File: config.mk
export PLATFORM = asap7
export DESIGN_NAME = imem_arbiter
export DESIGN_NICKNAME = d
export VERILOG_FILES = /design/src/rtl/mips_pkg.sv /design/src/rtl/imem_addr_xlate.sv /design/src/rtl/imem_arbiter.sv
export SDC_FILE = /design/constraint.sdc
export NUM_CORES = 1
export LEC_CHECK = 0
export ABC_AREA = 1
export BUFFER_PORTS_ARGS = -buffer_cell BUFx3_ASAP7_75t_R
export CORE_MARGIN = 1
export CORE_UTILIZATION = 38
export CORNER = TC
export DETAILED_ROUTE_END_ITERATION = 8
export GPL_ROUTABILITY_DRIVEN = 0
export PLACE_DENSITY = 0.89
export SLEW_MARGIN = 25
export SYNTH_ARGS = -nofsm -noshare
export SYNTH_HDL_FRONTEND = slang
export SYNTH_SLANG_ARGS = --single-unit
File: constraint.sdc
# times in ps, capacitances in fF
create_clock -name clk -period 640 [get_ports clk]
set_clock_uncertainty 20 [all_clocks]
set_input_delay 192 -clock clk [delete_from_list [all_inputs] [get_ports clk]]
set_output_delay 192 -clock clk [all_outputs]
set_load 2 [all_outputs]
File: src/rtl/mips_pkg.sv
// rtl/mips_pkg.sv - shared MIPS memory-map constants
package mips_pkg;
  localparam logic [31:0] TEXT_BASE  = 32'h0040_0000;
  localparam int          DEPTH_LOG2 = 14;
  localparam logic [31:0] NOP_WORD   = 32'h0000_0000;
endpackage

File: src/rtl/imem_addr_xlate.sv
// rtl/imem_addr_xlate.sv - byte address to imem word index plus legality
module imem_addr_xlate #(
  parameter logic [31:0] TEXT_BASE  = mips_pkg::TEXT_BASE,
  parameter int          DEPTH_LOG2 = mips_pkg::DEPTH_LOG2
) (
  input  logic [31:0]           addr,
  output logic [DEPTH_LOG2-1:0] idx,
  output logic                  legal
);
  localparam logic [32:0] LIMIT = 33'd4 << DEPTH_LOG2;

  logic [32:0] off;

  // A 33-bit offset sets bit 32 on underflow, so addresses below the base fail the limit test
  assign off   = {1'b0, addr} - {1'b0, TEXT_BASE};
  assign idx   = off[DEPTH_LOG2+1:2];
  assign legal = (addr[1:0] == 2'b00) && (off < LIMIT);
endmodule

File: src/rtl/imem_arbiter.sv
// rtl/imem_arbiter.sv - single-port imem arbiter between CPU fetch and loader
module imem_arbiter #(
  parameter logic [31:0] TEXT_BASE    = mips_pkg::TEXT_BASE,
  parameter int          DEPTH_LOG2   = mips_pkg::DEPTH_LOG2,
  parameter int          MAX_LD_BURST = 8
) (
  input  logic                  clk,
  input  logic                  reset_n,
  input  logic                  fetch_req,
  input  logic [31:0]           fetch_addr,
  output logic                  fetch_gnt,
  output logic                  fetch_valid,
  output logic [31:0]           fetch_rdata,
  output logic                  fetch_err,
  output logic                  cpu_stall,
  input  logic                  ld_req,
  input  logic                  ld_we,
  input  logic                  ld_lock,
  input  logic [31:0]           ld_addr,
  input  logic [31:0]           ld_wdata,
  output logic                  ld_gnt,
  output logic                  ld_valid,
  output logic [31:0]           ld_rdata,
  output logic                  mem_en,
  output logic                  mem_we,
  output logic [DEPTH_LOG2-1:0] mem_addr,
  output logic [31:0]           mem_wdata,
  input  logic [31:0]           mem_rdata
);
  localparam int              BW        = $clog2(MAX_LD_BURST + 1);
  localparam logic [BW-1:0]   BURST_MAX = BW'(MAX_LD_BURST);

  logic [BW-1:0]         burst_cnt;
  logic                  burst_full;
  logic [DEPTH_LOG2-1:0] f_idx, l_idx;
  logic                  f_legal, l_legal;
  logic                  ld_ok;

  imem_addr_xlate #(.TEXT_BASE(TEXT_BASE), .DEPTH_LOG2(DEPTH_LOG2)) u_fetch_xlate (
    .addr  (fetch_addr),
    .idx   (f_idx),
    .legal (f_legal)
  );

  imem_addr_xlate #(.TEXT_BASE(TEXT_BASE), .DEPTH_LOG2(DEPTH_LOG2)) u_ld_xlate (
    .addr  (ld_addr),
    .idx   (l_idx),
    .legal (l_legal)
  );

  // Grants are qualified by reset_n so nothing reaches memory while reset is held
  assign burst_full = (burst_cnt == BURST_MAX);
  assign fetch_gnt  = reset_n & fetch_req & ~ld_lock & (~ld_req | burst_full);
  assign ld_gnt     = reset_n & ld_req & ~fetch_gnt;
  assign cpu_stall  = reset_n & fetch_req & ~fetch_gnt;

  assign mem_en    = (fetch_gnt & f_legal) | (ld_gnt & l_legal);
  assign mem_we    = ld_gnt & l_legal & ld_we;
  assign mem_addr  = ld_gnt ? l_idx : f_idx;
  assign mem_wdata = ld_gnt ? ld_wdata : '0;

  always_ff @(posedge clk or negedge reset_n) begin
    if (!reset_n) begin
      burst_cnt   <= '0;
      fetch_valid <= 1'b0;
      fetch_err   <= 1'b0;
      ld_valid    <= 1'b0;
      ld_ok       <= 1'b0;
    end else begin
      fetch_valid <= fetch_gnt;
      fetch_err   <= fetch_gnt & ~f_legal;
      ld_valid    <= ld_gnt & ~ld_we;
      ld_ok       <= ld_gnt & ~ld_we & l_legal;
      if (fetch_gnt || !fetch_req)
        burst_cnt <= '0;
      else if (ld_gnt && !burst_full)
        burst_cnt <= burst_cnt + 1'b1;
    end
  end

  // Read data comes straight from the 1-cycle memory; illegal reads return zero
  assign fetch_rdata = (fetch_valid && !fetch_err) ? mem_rdata : mips_pkg::NOP_WORD;
  assign ld_rdata    = ld_ok ? mem_rdata : '0;
endmodule

Word level (Yosys, flattened, before mapping) --
Cells that the tools add are included.
Word-level totals: bits in registers 8, bits of input ports 134, output and inout port bits 118, logic and storage cells 47
Cells by class: $add $sub $neg 3, $lt $le $gt $ge 2, eq/ne operators 1, mux-type cells 6, bitwise gates (word level) 19, reductions and logical operators 11
Operator list (count):
- 2-to-1 mux 32 bit | 3
- < comparator 33 x 17 -> 1 bit, second input constant | 2
- subtractor 32 x 23 -> 33 bit, second input constant | 2
- 2-to-1 mux 14 bit | 1
- AND 1 bit | 12
- 2-to-1 mux 4 bit | 2
- NOT 1 bit | 5
- adder 4 x 1 -> 4 bit, second input constant | 1
- equality test 4 bit, second input constant | 1
- logical AND 1 bit | 4
- logical NOT 2 bit | 2
- logical NOT 1 bit | 3
- bitwise OR 1 bit | 2
- nonzero test 2 bit | 1
- logical OR 1 bit | 1

Logic depth before layout (Yosys ltp) --
Gate-level depths: netlist of run 1.
depth after elaboration 8, depth in mapped cells 8, depth with buffers taken out 6

By module --
From an unflattened synthesis of run 1, not the netlist that was laid out.
Unflattened totals: cell total of the unflattened synthesis 306, area total of the unflattened synthesis 28.577 um2
By module, submodules not included:
- imem_arbiter | instances 1, cells an instance 244, area an instance 23.503 um2, seq. area each 3.033 um2
- imem_addr_xlate | instances 2, cells an instance 31, area an instance 2.537 um2, seq. area each 0.000 um2

Worst setup path before layout of run 1 --
Ideal clock, no wire load.
kind input port to output port, from input port reset_n, to output port mem_wdata[10], arrival time 317.3 ps, data required time 428.0 ps, path slack 110.7 ps, stages 6, buffers on the path 2, path through NAND2x1 > NOR2x1 > AOI21x1 > BUFx6f > BUFx4f > AND2x2
Between the ends: longest elaborated chain between the ends 6, elaborated cells between the ends (all ways) 7
Ends and longest elaborated chain:
- start, declared | RTL line imem_arbiter.sv:8 | input logic reset_n,
- AND 1 bit (3 in a row) | RTL line imem_arbiter.sv:53 | assign fetch_gnt = reset_n & fetch_req & ~ld_lock & (~ld_req | burst_full);
- NOT 1 bit | RTL line imem_arbiter.sv:54 | assign ld_gnt = reset_n & ld_req & ~fetch_gnt;
- AND 1 bit * | RTL line imem_arbiter.sv:54
- 2-to-1 mux 32 bit * | RTL line imem_arbiter.sv:60 | assign mem_wdata = ld_gnt ? ld_wdata : '0;
- end, declared | RTL line imem_arbiter.sv:27 | output logic [31:0] mem_wdata,
Mark *: on every way between the ends. The rest lies on a longest branch, timed or not.

Final worst setup path of run 1 --
from input port reset_n, to output port mem_addr[10]
Between the ends: longest elaborated chain between the ends 6, elaborated cells between the ends (all ways) 7
Ends and longest elaborated chain:
- AND 1 bit (3 in a row) | RTL line imem_arbiter.sv:53
- NOT 1 bit | RTL line imem_arbiter.sv:54
- AND 1 bit * | RTL line imem_arbiter.sv:54
- 2-to-1 mux 14 bit * | RTL line imem_arbiter.sv:59 | assign mem_addr = ld_gnt ? l_idx : f_idx;
- end, declared | RTL line imem_arbiter.sv:26 | output logic [DEPTH_LOG2-1:0] mem_addr,
Marked as above.

==> results of run 1 <==
-- power by group --
group          leakage, uW  internal, uW  switching (uW)
clock             0.000205          4.79            4.76
combinational       0.0518          30.3            21.3
sequential         0.00116          9.10           0.779
total               0.0531          44.2            26.9
-- path summary, 6_finish.rpt --
kind                                            end  slack (ps)  cells after the start
max in group asynchronous           ld_ok$_DFF_PN0_         437                      2
max reg2reg                         ld_ok$_DFF_PN0_         378                      6
max                                    mem_addr[10]          36                      8
min reg2reg                burst_cnt[1]$_DFFE_PN0P_          68                      3
min in group asynchronous  burst_cnt[3]$_DFFE_PN0P_         145                      2
min                        burst_cnt[1]$_DFFE_PN0P_          68                      3
-- layout make-up --
class | instances | area, sq um
multi-input cells | 185 | 17.55
fillers | 341 | 14.71
flip-flops and latches | 8 | 3.033
repair buffers | 258 | 22.80
tie cells | 8 | 0.3499
clock buffers | 3 | 0.2187
well taps | 58 | 1.691
inverters | 60 | 2.639
-- per-layer routing --
layer  share of wire, %  vias up
M7                    0        -
M6                    0        0
M5                   11        0
M4                   22      130
M3                   41      309
M2                   26     1426
M1                    -     1296
-- logic make-up after synthesis --
logic type | synth area share [%]
simple gates | 59.59
buf+inv | 17.73
compound gates | 9.767
flops | 12.09
xor+xnor | 0.6395
other cells | 0.1744
-- worst reg2reg max path: cells and delay by family (launching register included) --
| kind | cells | stage delay, ps |
|---|---|---|
| and+or+nand+nor | 2 | 33 |
| DFF | 1 | 73 |
| AOI/OAI and AO/OA | 2 | 65 |
| buffers and inverters | 2 | 50 |
-- flip-flops by register name, summed over array words and instances (netlist names) --
signal,cells
burst_cnt,4
fetch_valid,1
fetch_err,1
ld_ok,1
ld_valid,1
-- metrics by stage --
stage | hold slack [ps] | cell area (sq um) | cells | utilization [%] | total power (uW)
2_1_floorplan | 60.16 | 25.38 | 278 | - | 31.19
3_3_place_gp | 63.29 | 48.07 | 577 | 76.30 | 61.18
3_5_place_dp | 67.73 | 48.07 | 577 | 76.30 | 61.83
4_1_cts | 67.25 | 48.29 | 580 | 76.65 | 71.38
5_1_grt | 74.69 | 48.29 | 580 | 76.65 | 73.87
6_report | 68.15 | 48.29 | 580 | 76.65 | 71.06
-- cell usage in the layout, fill, tap and decap left out --
cell type	synthesis	routed
BUFx2	10	3
NOR2x1	55	55
INVx1	59	59
NAND3x1	3	3
NAND2x1	30	30
BUFx3	0	254
DFFASRHQNx1	8	8
AND4x1	2	2
TIEHIx1	1	8
XOR2x2	1	1
AND2x2	34	34
BUFx6f	4	4
AOI21x1	6	6
AND3x1	33	33
NOR3x1	6	6
OAI21x1	15	15
INVx2	1	1
==> results.cfg, run 1 <==
[drt]
ant_nets = 0
route.detailed.wl_per_inst_microns = 1.693
finalWirelength_microns = 982
first_pass_iters = 3
wl_m2_microns = 259
via_per_inst = 5.450
wl_m3_microns = 403
wl_m4_microns = 214
post-route-drc-count = 0
drt-initial-drc-count = 65
vias = 3161

[clocking]
clockBufferDepth = 2
cts_resized = 0
cts_num_sinks = 8
cts_setup_buffers = 0
cts_root_buf = BUFx2
clk_latency_ps = 38
cts_buffers = 3
holdBufCountCts = 0
cts_tree = done
cts.clk_slew.worst_paths_ps = 16
cts_max_level = 1

[worst_setup_path]
worstSetupEndpointType = output port
crit_path_top_delay_cell = AOI21x1
startpoint_type = input port
required_ps = 428
worstSetupPathType = in2out
crit_chain = BUFx3 > NAND2x1 > NOR2x1 > AOI21x1 > BUFx6f > NAND2x1 > OAI21x1 > BUFx3
critPathMaxStageDelay_ps = 50
crit_buf_inv = 3
cp.arrival_ps = 392
rr_startpoint = burst_cnt[3]$_DFFE_PN0P_
crit_fanout = 17
critPathLaunch = reset_n
cp_top_family = buffers and inverters

[grt]
grt_pass1_wl_microns = 1490
grt_pass1_vias = 3238
busiest_layer = M3
grt_max_degree = 34
use_m3_pct = 20.66
use_m2_pct = 18.41
gr-total-overflow = 0
grt_use_total_pct = 11.25
m4_usage_pct = 10.46

[logic_synthesis]
ys.warnings.count = 1
netlist_top_cells_area = NOR2x1, DFFASRHQNx1, AND2x2
synthArstFlopShare_pct = 100.0
synthTopCellsByCount = INVx1, NOR2x1, AND2x2, AND3x1, NAND2x1
seq_area_frac_synth_pct = 12.09
synthCells = 271
synth_area_leader_cell = NOR2x1
netlist.area_leader.share_pct = 19.19
synth_area_per_cell_sq_um = 0.09254
synthFlopType = DFFASRHQNx1
ys_types = 18
ys_seq_elements = 8
synth_most_common_cell = INVx1
syn_area_sq_um = 25.08

[floorplan]
start_util_pct = 39.81
die_y_microns = 10.12
core_sq_um = 63.00
ios = 252
num_rows = 29
die_width_microns = 10.12
design.die.area_sq_um = 102.5

[hold_path]
min-delay-start = burst_cnt[1]$_DFFE_PN0P_
hp-class = reg2reg

[pwr]
p_per_area_nw_per_um2 = 1471
p_leak_uw = 0.05311
max-vdd-ir-drop_uv = 401.7

[cells_and_area]
diodes = 0
nets = 658
drive_above_1_share_pct = 56.90
area_growth_pct = 92.56

[run_status]
outcome = completed

[timing]
setup_viol = 0
slew_viol_final = 0
tns_ps = 0
hold_viol = 0
post-route-period-util_pct = 94.37
slew_headroom_pct = 28.37
worst_slew_pin_slew_ps = 229.2
fmax_ghz = 1.656
grt_setup_unrepaired = false
setup_ws_ps = 36.00
period_minus_slack_ps = 604.0

[run]
cap_violations = 0

[placed_design]
preCtsSetupSlack_ps = 39.03
port_buffers = 251
dp.final_hpwl_microns = 918.8
Note: power is estimated with default switching activity, not from simulation.
==> run 2, diff against run 1 <==
CTS_BUF_LIST = BUFx4_ASAP7_75t_R   (was not set)
==> results.cfg, run 2 (synthesis results as in run 1) <==
[cells_and_area]
nets = 658
largest_reg_flops = 4
drive_above_1_share_pct = 56.90
final_common_cell = BUFx3
diodes = 0
area_growth_pct = 92.90
max_flop_register = burst_cnt
layout_common_cells = BUFx3, INVx1, NOR2x1

[drt]
finalWirelength_microns = 986
first_pass_iters = 2
via_per_inst = 5.505
route.detailed.wl_per_inst_microns = 1.700
ant_nets = 0
vias = 3193
post-route-drc-count = 0
drt-initial-drc-count = 76

[pwr]
net-switching-power_uw = 26.91
pwr-share-clk_pct = 17.6
max-vdd-ir-drop_uv = 523.3
combPwrFrac_pct = 69.1
finalPower_uw = 74.72
seqPwrFrac_pct = 13.3
internal_power_uw = 47.75
p_leak_uw = 0.05327
p_per_area_nw_per_um2 = 1544
switching_share_pct = 36.01

[timing]
grt_setup_unrepaired = false
worst_slew_pin_slew_ps = 226.3
slew_viol_final = 0
hold_viol = 0
setup_viol = 0
whs_ps = 69.68
period_minus_slack_ps = 603.5
fmax_ghz = 1.657
slew_headroom_pct = 29.27
tns_ps = 0
post-route-period-util_pct = 94.30

[worst_setup_path]
cp.arrival_ps = 392
critPathMaxStageDelay_ps = 50
required_ps = 428
crit_chain = BUFx3 > NAND2x1 > NOR2x1 > AOI21x1 > BUFx6f > NAND2x1 > OAI21x1 > BUFx3
r2r_slack_ps = 381
crit_fanout = 17
rr_worst_depth = 6
startpoint_type = input port
worstSetupEndpointType = output port
worstSetupPathType = in2out
crit_path_top_delay_cell = AOI21x1

[run]
cap_violations = 0

[clocking]
cts_resized = 0
cts_buffers = 3
cts_root_buf = BUFx4
clockBufferDepth = 2
cts.clk_slew.worst_paths_ps = 13
cts_max_level = 1
holdBufCountCts = 0
cts_num_sinks = 8
cts_setup_buffers = 0
cts_tree = done
clk_latency_ps = 46

[placed_design]
dp.final_hpwl_microns = 918.8
port_buffers = 251

[hold_path]
holdPathStages = 3
hp-class = reg2reg

[floorplan]
die_width_microns = 10.12
ios = 252
core_sq_um = 63.00
start_util_pct = 39.81
design.die.area_sq_um = 102.5
die_y_microns = 10.12
num_rows = 29

[grt]
grt_pass1_wl_microns = 1487
grt_max_degree = 34
grt_use_total_pct = 11.25
gr-total-overflow = 0
grt_pass1_vias = 3224

[run_status]
outcome = completed
[run 2: cell count changes in the layout (fill, tap and decap cells not counted)]
cell   previous run  this run
BUFx2             3         0
BUFx4             0         3
[run 2: worst paths after layout]
kind | start | endpoint
worst max-delay path | reset_n | mem_addr[10]
worst min-delay path | burst_cnt[1]$_DFFE_PN0P_ | burst_cnt[1]$_DFFE_PN0P_
worst max register to register | burst_cnt[3]$_DFFE_PN0P_ | ld_ok$_DFF_PN0_
worst min register to register | burst_cnt[1]$_DFFE_PN0P_ | burst_cnt[1]$_DFFE_PN0P_
max in group asynchronous | reset_n | ld_ok$_DFF_PN0_
min in group asynchronous | reset_n | burst_cnt[3]$_DFFE_PN0P_
[run 2: stage by stage]
stage / util [%] / instance area, sq um / instances / worst slack [ps]
floorplan: - / 25.38 / 278 / 110.7
global placement: 76.30 / 48.07 / 577 / 42.66
detailed placement: 76.30 / 48.07 / 577 / 39.03
CTS: 76.79 / 48.38 / 580 / 37.66
global route: 76.79 / 48.38 / 580 / 28.06
finish: 76.79 / 48.38 / 580 / 36.48
[run 2: area by class of cell]
cell class,instances,area (sq um)
Sequential cell,8,3.033
Clock buffer,3,0.3062
Timing Repair Buffer,258,22.80
Multi-Input combinational cell,185,17.55
Tap cell,58,1.691
Inverter,60,2.639
Fill cell,339,14.62
Tie cell,8,0.3499
[run 2: power by group through the flow]
| stage | combinational, uW | clock [uW] | sequential [uW] |
|---|---|---|---|
| global route | 53.6 | 13.9 | 9.94 |
| finish | 51.6 | 13.2 | 9.90 |
| detailed placement | 51.8 | 0 | 10.1 |
| CTS | 51.9 | 13.2 | 9.89 |
| floorplan | 21.5 | 0 | 9.64 |
| global placement | 51.1 | 0 | 10.0 |
[run 2: critical path: cells and delay by family]
kind,cells,cell delay [ps]
buffers and inverters,3,80
AO/OA/AOI/OAI,2,60
AND/OR/NAND/NOR,3,56
[run 2: routing by layer]
metal | wire, microns | vias to the layer above | track usage (%)
M1 | - | 1296 | -
M2 | 261 | 1444 | 18.34
M3 | 405 | 321 | 20.69
M4 | 217 | 132 | 10.67
M5 | 102 | 0 | 6.255
M6 | 0 | 0 | 0
M7 | 0 | - | 0
==> run 3, diff against run 2 <==
MAX_ROUTING_LAYER = M5   (was not set)
==> results.cfg, run 3 (synthesis results as in run 1) <==
[run_status]
outcome = completed

[timing]
period_minus_slack_ps = 615.5
fmax_ghz = 1.625
tns_ps = 0
grt_setup_unrepaired = false
slew_headroom_pct = 30.33
worst_slew_pin_slew_ps = 222.9
hold_viol = 0
whs_ps = 67.78
post-route-period-util_pct = 96.18
slew_viol_final = 0
setup_viol = 0

[worst_setup_path]
crit_path_top_delay_cell = BUFx6f
worstSetupPathType = in2out
worstSetupEndpointType = output port
cp.arrival_ps = 404
critPathMaxStageDelay_ps = 49
crit_buf_inv = 3
required_ps = 428
crit_chain = BUFx3 > NAND2x1 > NOR2x1 > AOI21x1 > BUFx6f > NAND2x1 > OAI21x1 > BUFx3
startpoint_type = input port
cp_top_family = buffers and inverters
crit_fanout = 58

[clocking]
cts_resized = 0
cts_buffers = 3
clockBufferDepth = 2
cts_setup_buffers = 0
cts_root_buf = BUFx4
cts_tree = done
cts.clk_slew.worst_paths_ps = 13
clk_latency_ps = 46
cts_num_sinks = 8
cts_max_level = 1
holdBufCountCts = 0

[drt]
route.detailed.wl_per_inst_microns = 1.698
drt-initial-drc-count = 96
first_pass_iters = 6
vias = 3129
ant_nets = 0
finalWirelength_microns = 980
via_per_inst = 5.423
post-route-drc-count = 0

[grt]
gr-total-overflow = 0
grt_max_degree = 59
grt_use_total_pct = 14.92
grt_pass1_vias = 3208
grt_pass1_wl_microns = 1480

[cells_and_area]
layout_common_cells = BUFx3, INVx1, NOR2x1
drive_above_1_share_pct = 56.65
area_growth_pct = 91.16
largest_reg_flops = 4
multi_input_area_sq_um = 17.55
max_flop_register = burst_cnt
layoutNonFillerInstCount = 577
final_common_cell = BUFx3
nets = 655
diodes = 0
register_area_sq_um = 3.033
final.fill_count = 329

[pwr]
max-vdd-ir-drop_uv = 498.3
combPwrFrac_pct = 68.6
switching_share_pct = 36.25
internal_power_uw = 47.04
p_leak_uw = 0.05249
p_per_area_nw_per_um2 = 1541
seqPwrFrac_pct = 13.3
net-switching-power_uw = 26.77
pwr-share-clk_pct = 18.0

[floorplan]
core_sq_um = 63.00
num_rows = 29
ios = 252
die_width_microns = 10.12
start_util_pct = 39.81
die_y_microns = 10.12
design.die.area_sq_um = 102.5

[placed_design]
dp.cells = 574
dp.final_hpwl_microns = 912.3
port_buffers = 251

[run]
cap_violations = 0

[hold_path]
hp-class = reg2reg
[run 3: changes by cell type in the layout (fill, tap and decap cells not counted), sizes merged]
cell	delta
BUF	-3
[run 3: final timing paths]
check | startpoint | end | slack [ps] | depth (start not counted)
worst max register to register | burst_cnt[3]$_DFFE_PN0P_ | ld_ok$_DFF_PN0_ | 411 | 6
max in group asynchronous | reset_n | fetch_valid$_DFF_PN0_ | 447 | 2
worst min register to register | burst_cnt[1]$_DFFE_PN0P_ | burst_cnt[1]$_DFFE_PN0P_ | 68 | 3
min in group asynchronous | reset_n | burst_cnt[3]$_DFFE_PN0P_ | 137 | 2
worst max-delay path | reset_n | mem_addr[8] | 24 | 8
worst min-delay path | burst_cnt[1]$_DFFE_PN0P_ | burst_cnt[1]$_DFFE_PN0P_ | 68 | 3
[run 3: power by group through the flow]
| stage | clock network (uW) | logic, uW | registers (uW) |
|---|---|---|---|
| 5_1_grt | 14.1 | 52.7 | 9.92 |
| 3_5_place_dp | 0 | 50.8 | 10.1 |
| 4_1_cts | 13.5 | 50.9 | 9.87 |
| 6_report | 13.3 | 50.7 | 9.86 |
| 3_3_place_gp | 0 | 50.2 | 10.0 |
| 2_1_floorplan | 0 | 21.5 | 9.64 |
[run 3: per-layer routing]
layer	vias to the layer above	global-route usage (%)	share of wire [%]	routed length, microns
M1	1290	-	-	-
M2	1380	19.94	28	275
M3	326	20.04	40	391
M4	133	10.10	21	202
M5	0	7.143	11	110
M6	0	-	0	0
M7	-	-	0	0
[run 3: area by class of cell]
cell class / instances / share of cell area [%]
tap: 58 / 3.528
inverter: 60 / 5.505
sequential: 8 / 6.326
tie: 8 / 0.7299
timing repair buffer: 255 / 46.65
multi-input combinational: 185 / 36.62
clock buffer: 3 / 0.6387
[run 3: worst register-to-register path, stage by stage, from the launching register on]
cell and delay [ps]:
DFFASRHQNx1 71, INVx2 16, NAND2x1 14, OAI21x1 16
AOI21x1 30, INVx1 25, NOR3x1 17
[run 3: metrics by stage]
stage          power, uW  setup WS (ps)  cell area [sq um]  util, %
3_3_place_gp       60.25          36.51              47.63    75.61
2_1_floorplan      31.19          110.7              25.38        -
5_1_grt            76.77          17.92              47.94    76.09
4_1_cts            74.30          32.77              47.94    76.09
3_5_place_dp       60.89          34.35              47.63    75.61
6_report           73.87          24.46              47.94    76.09
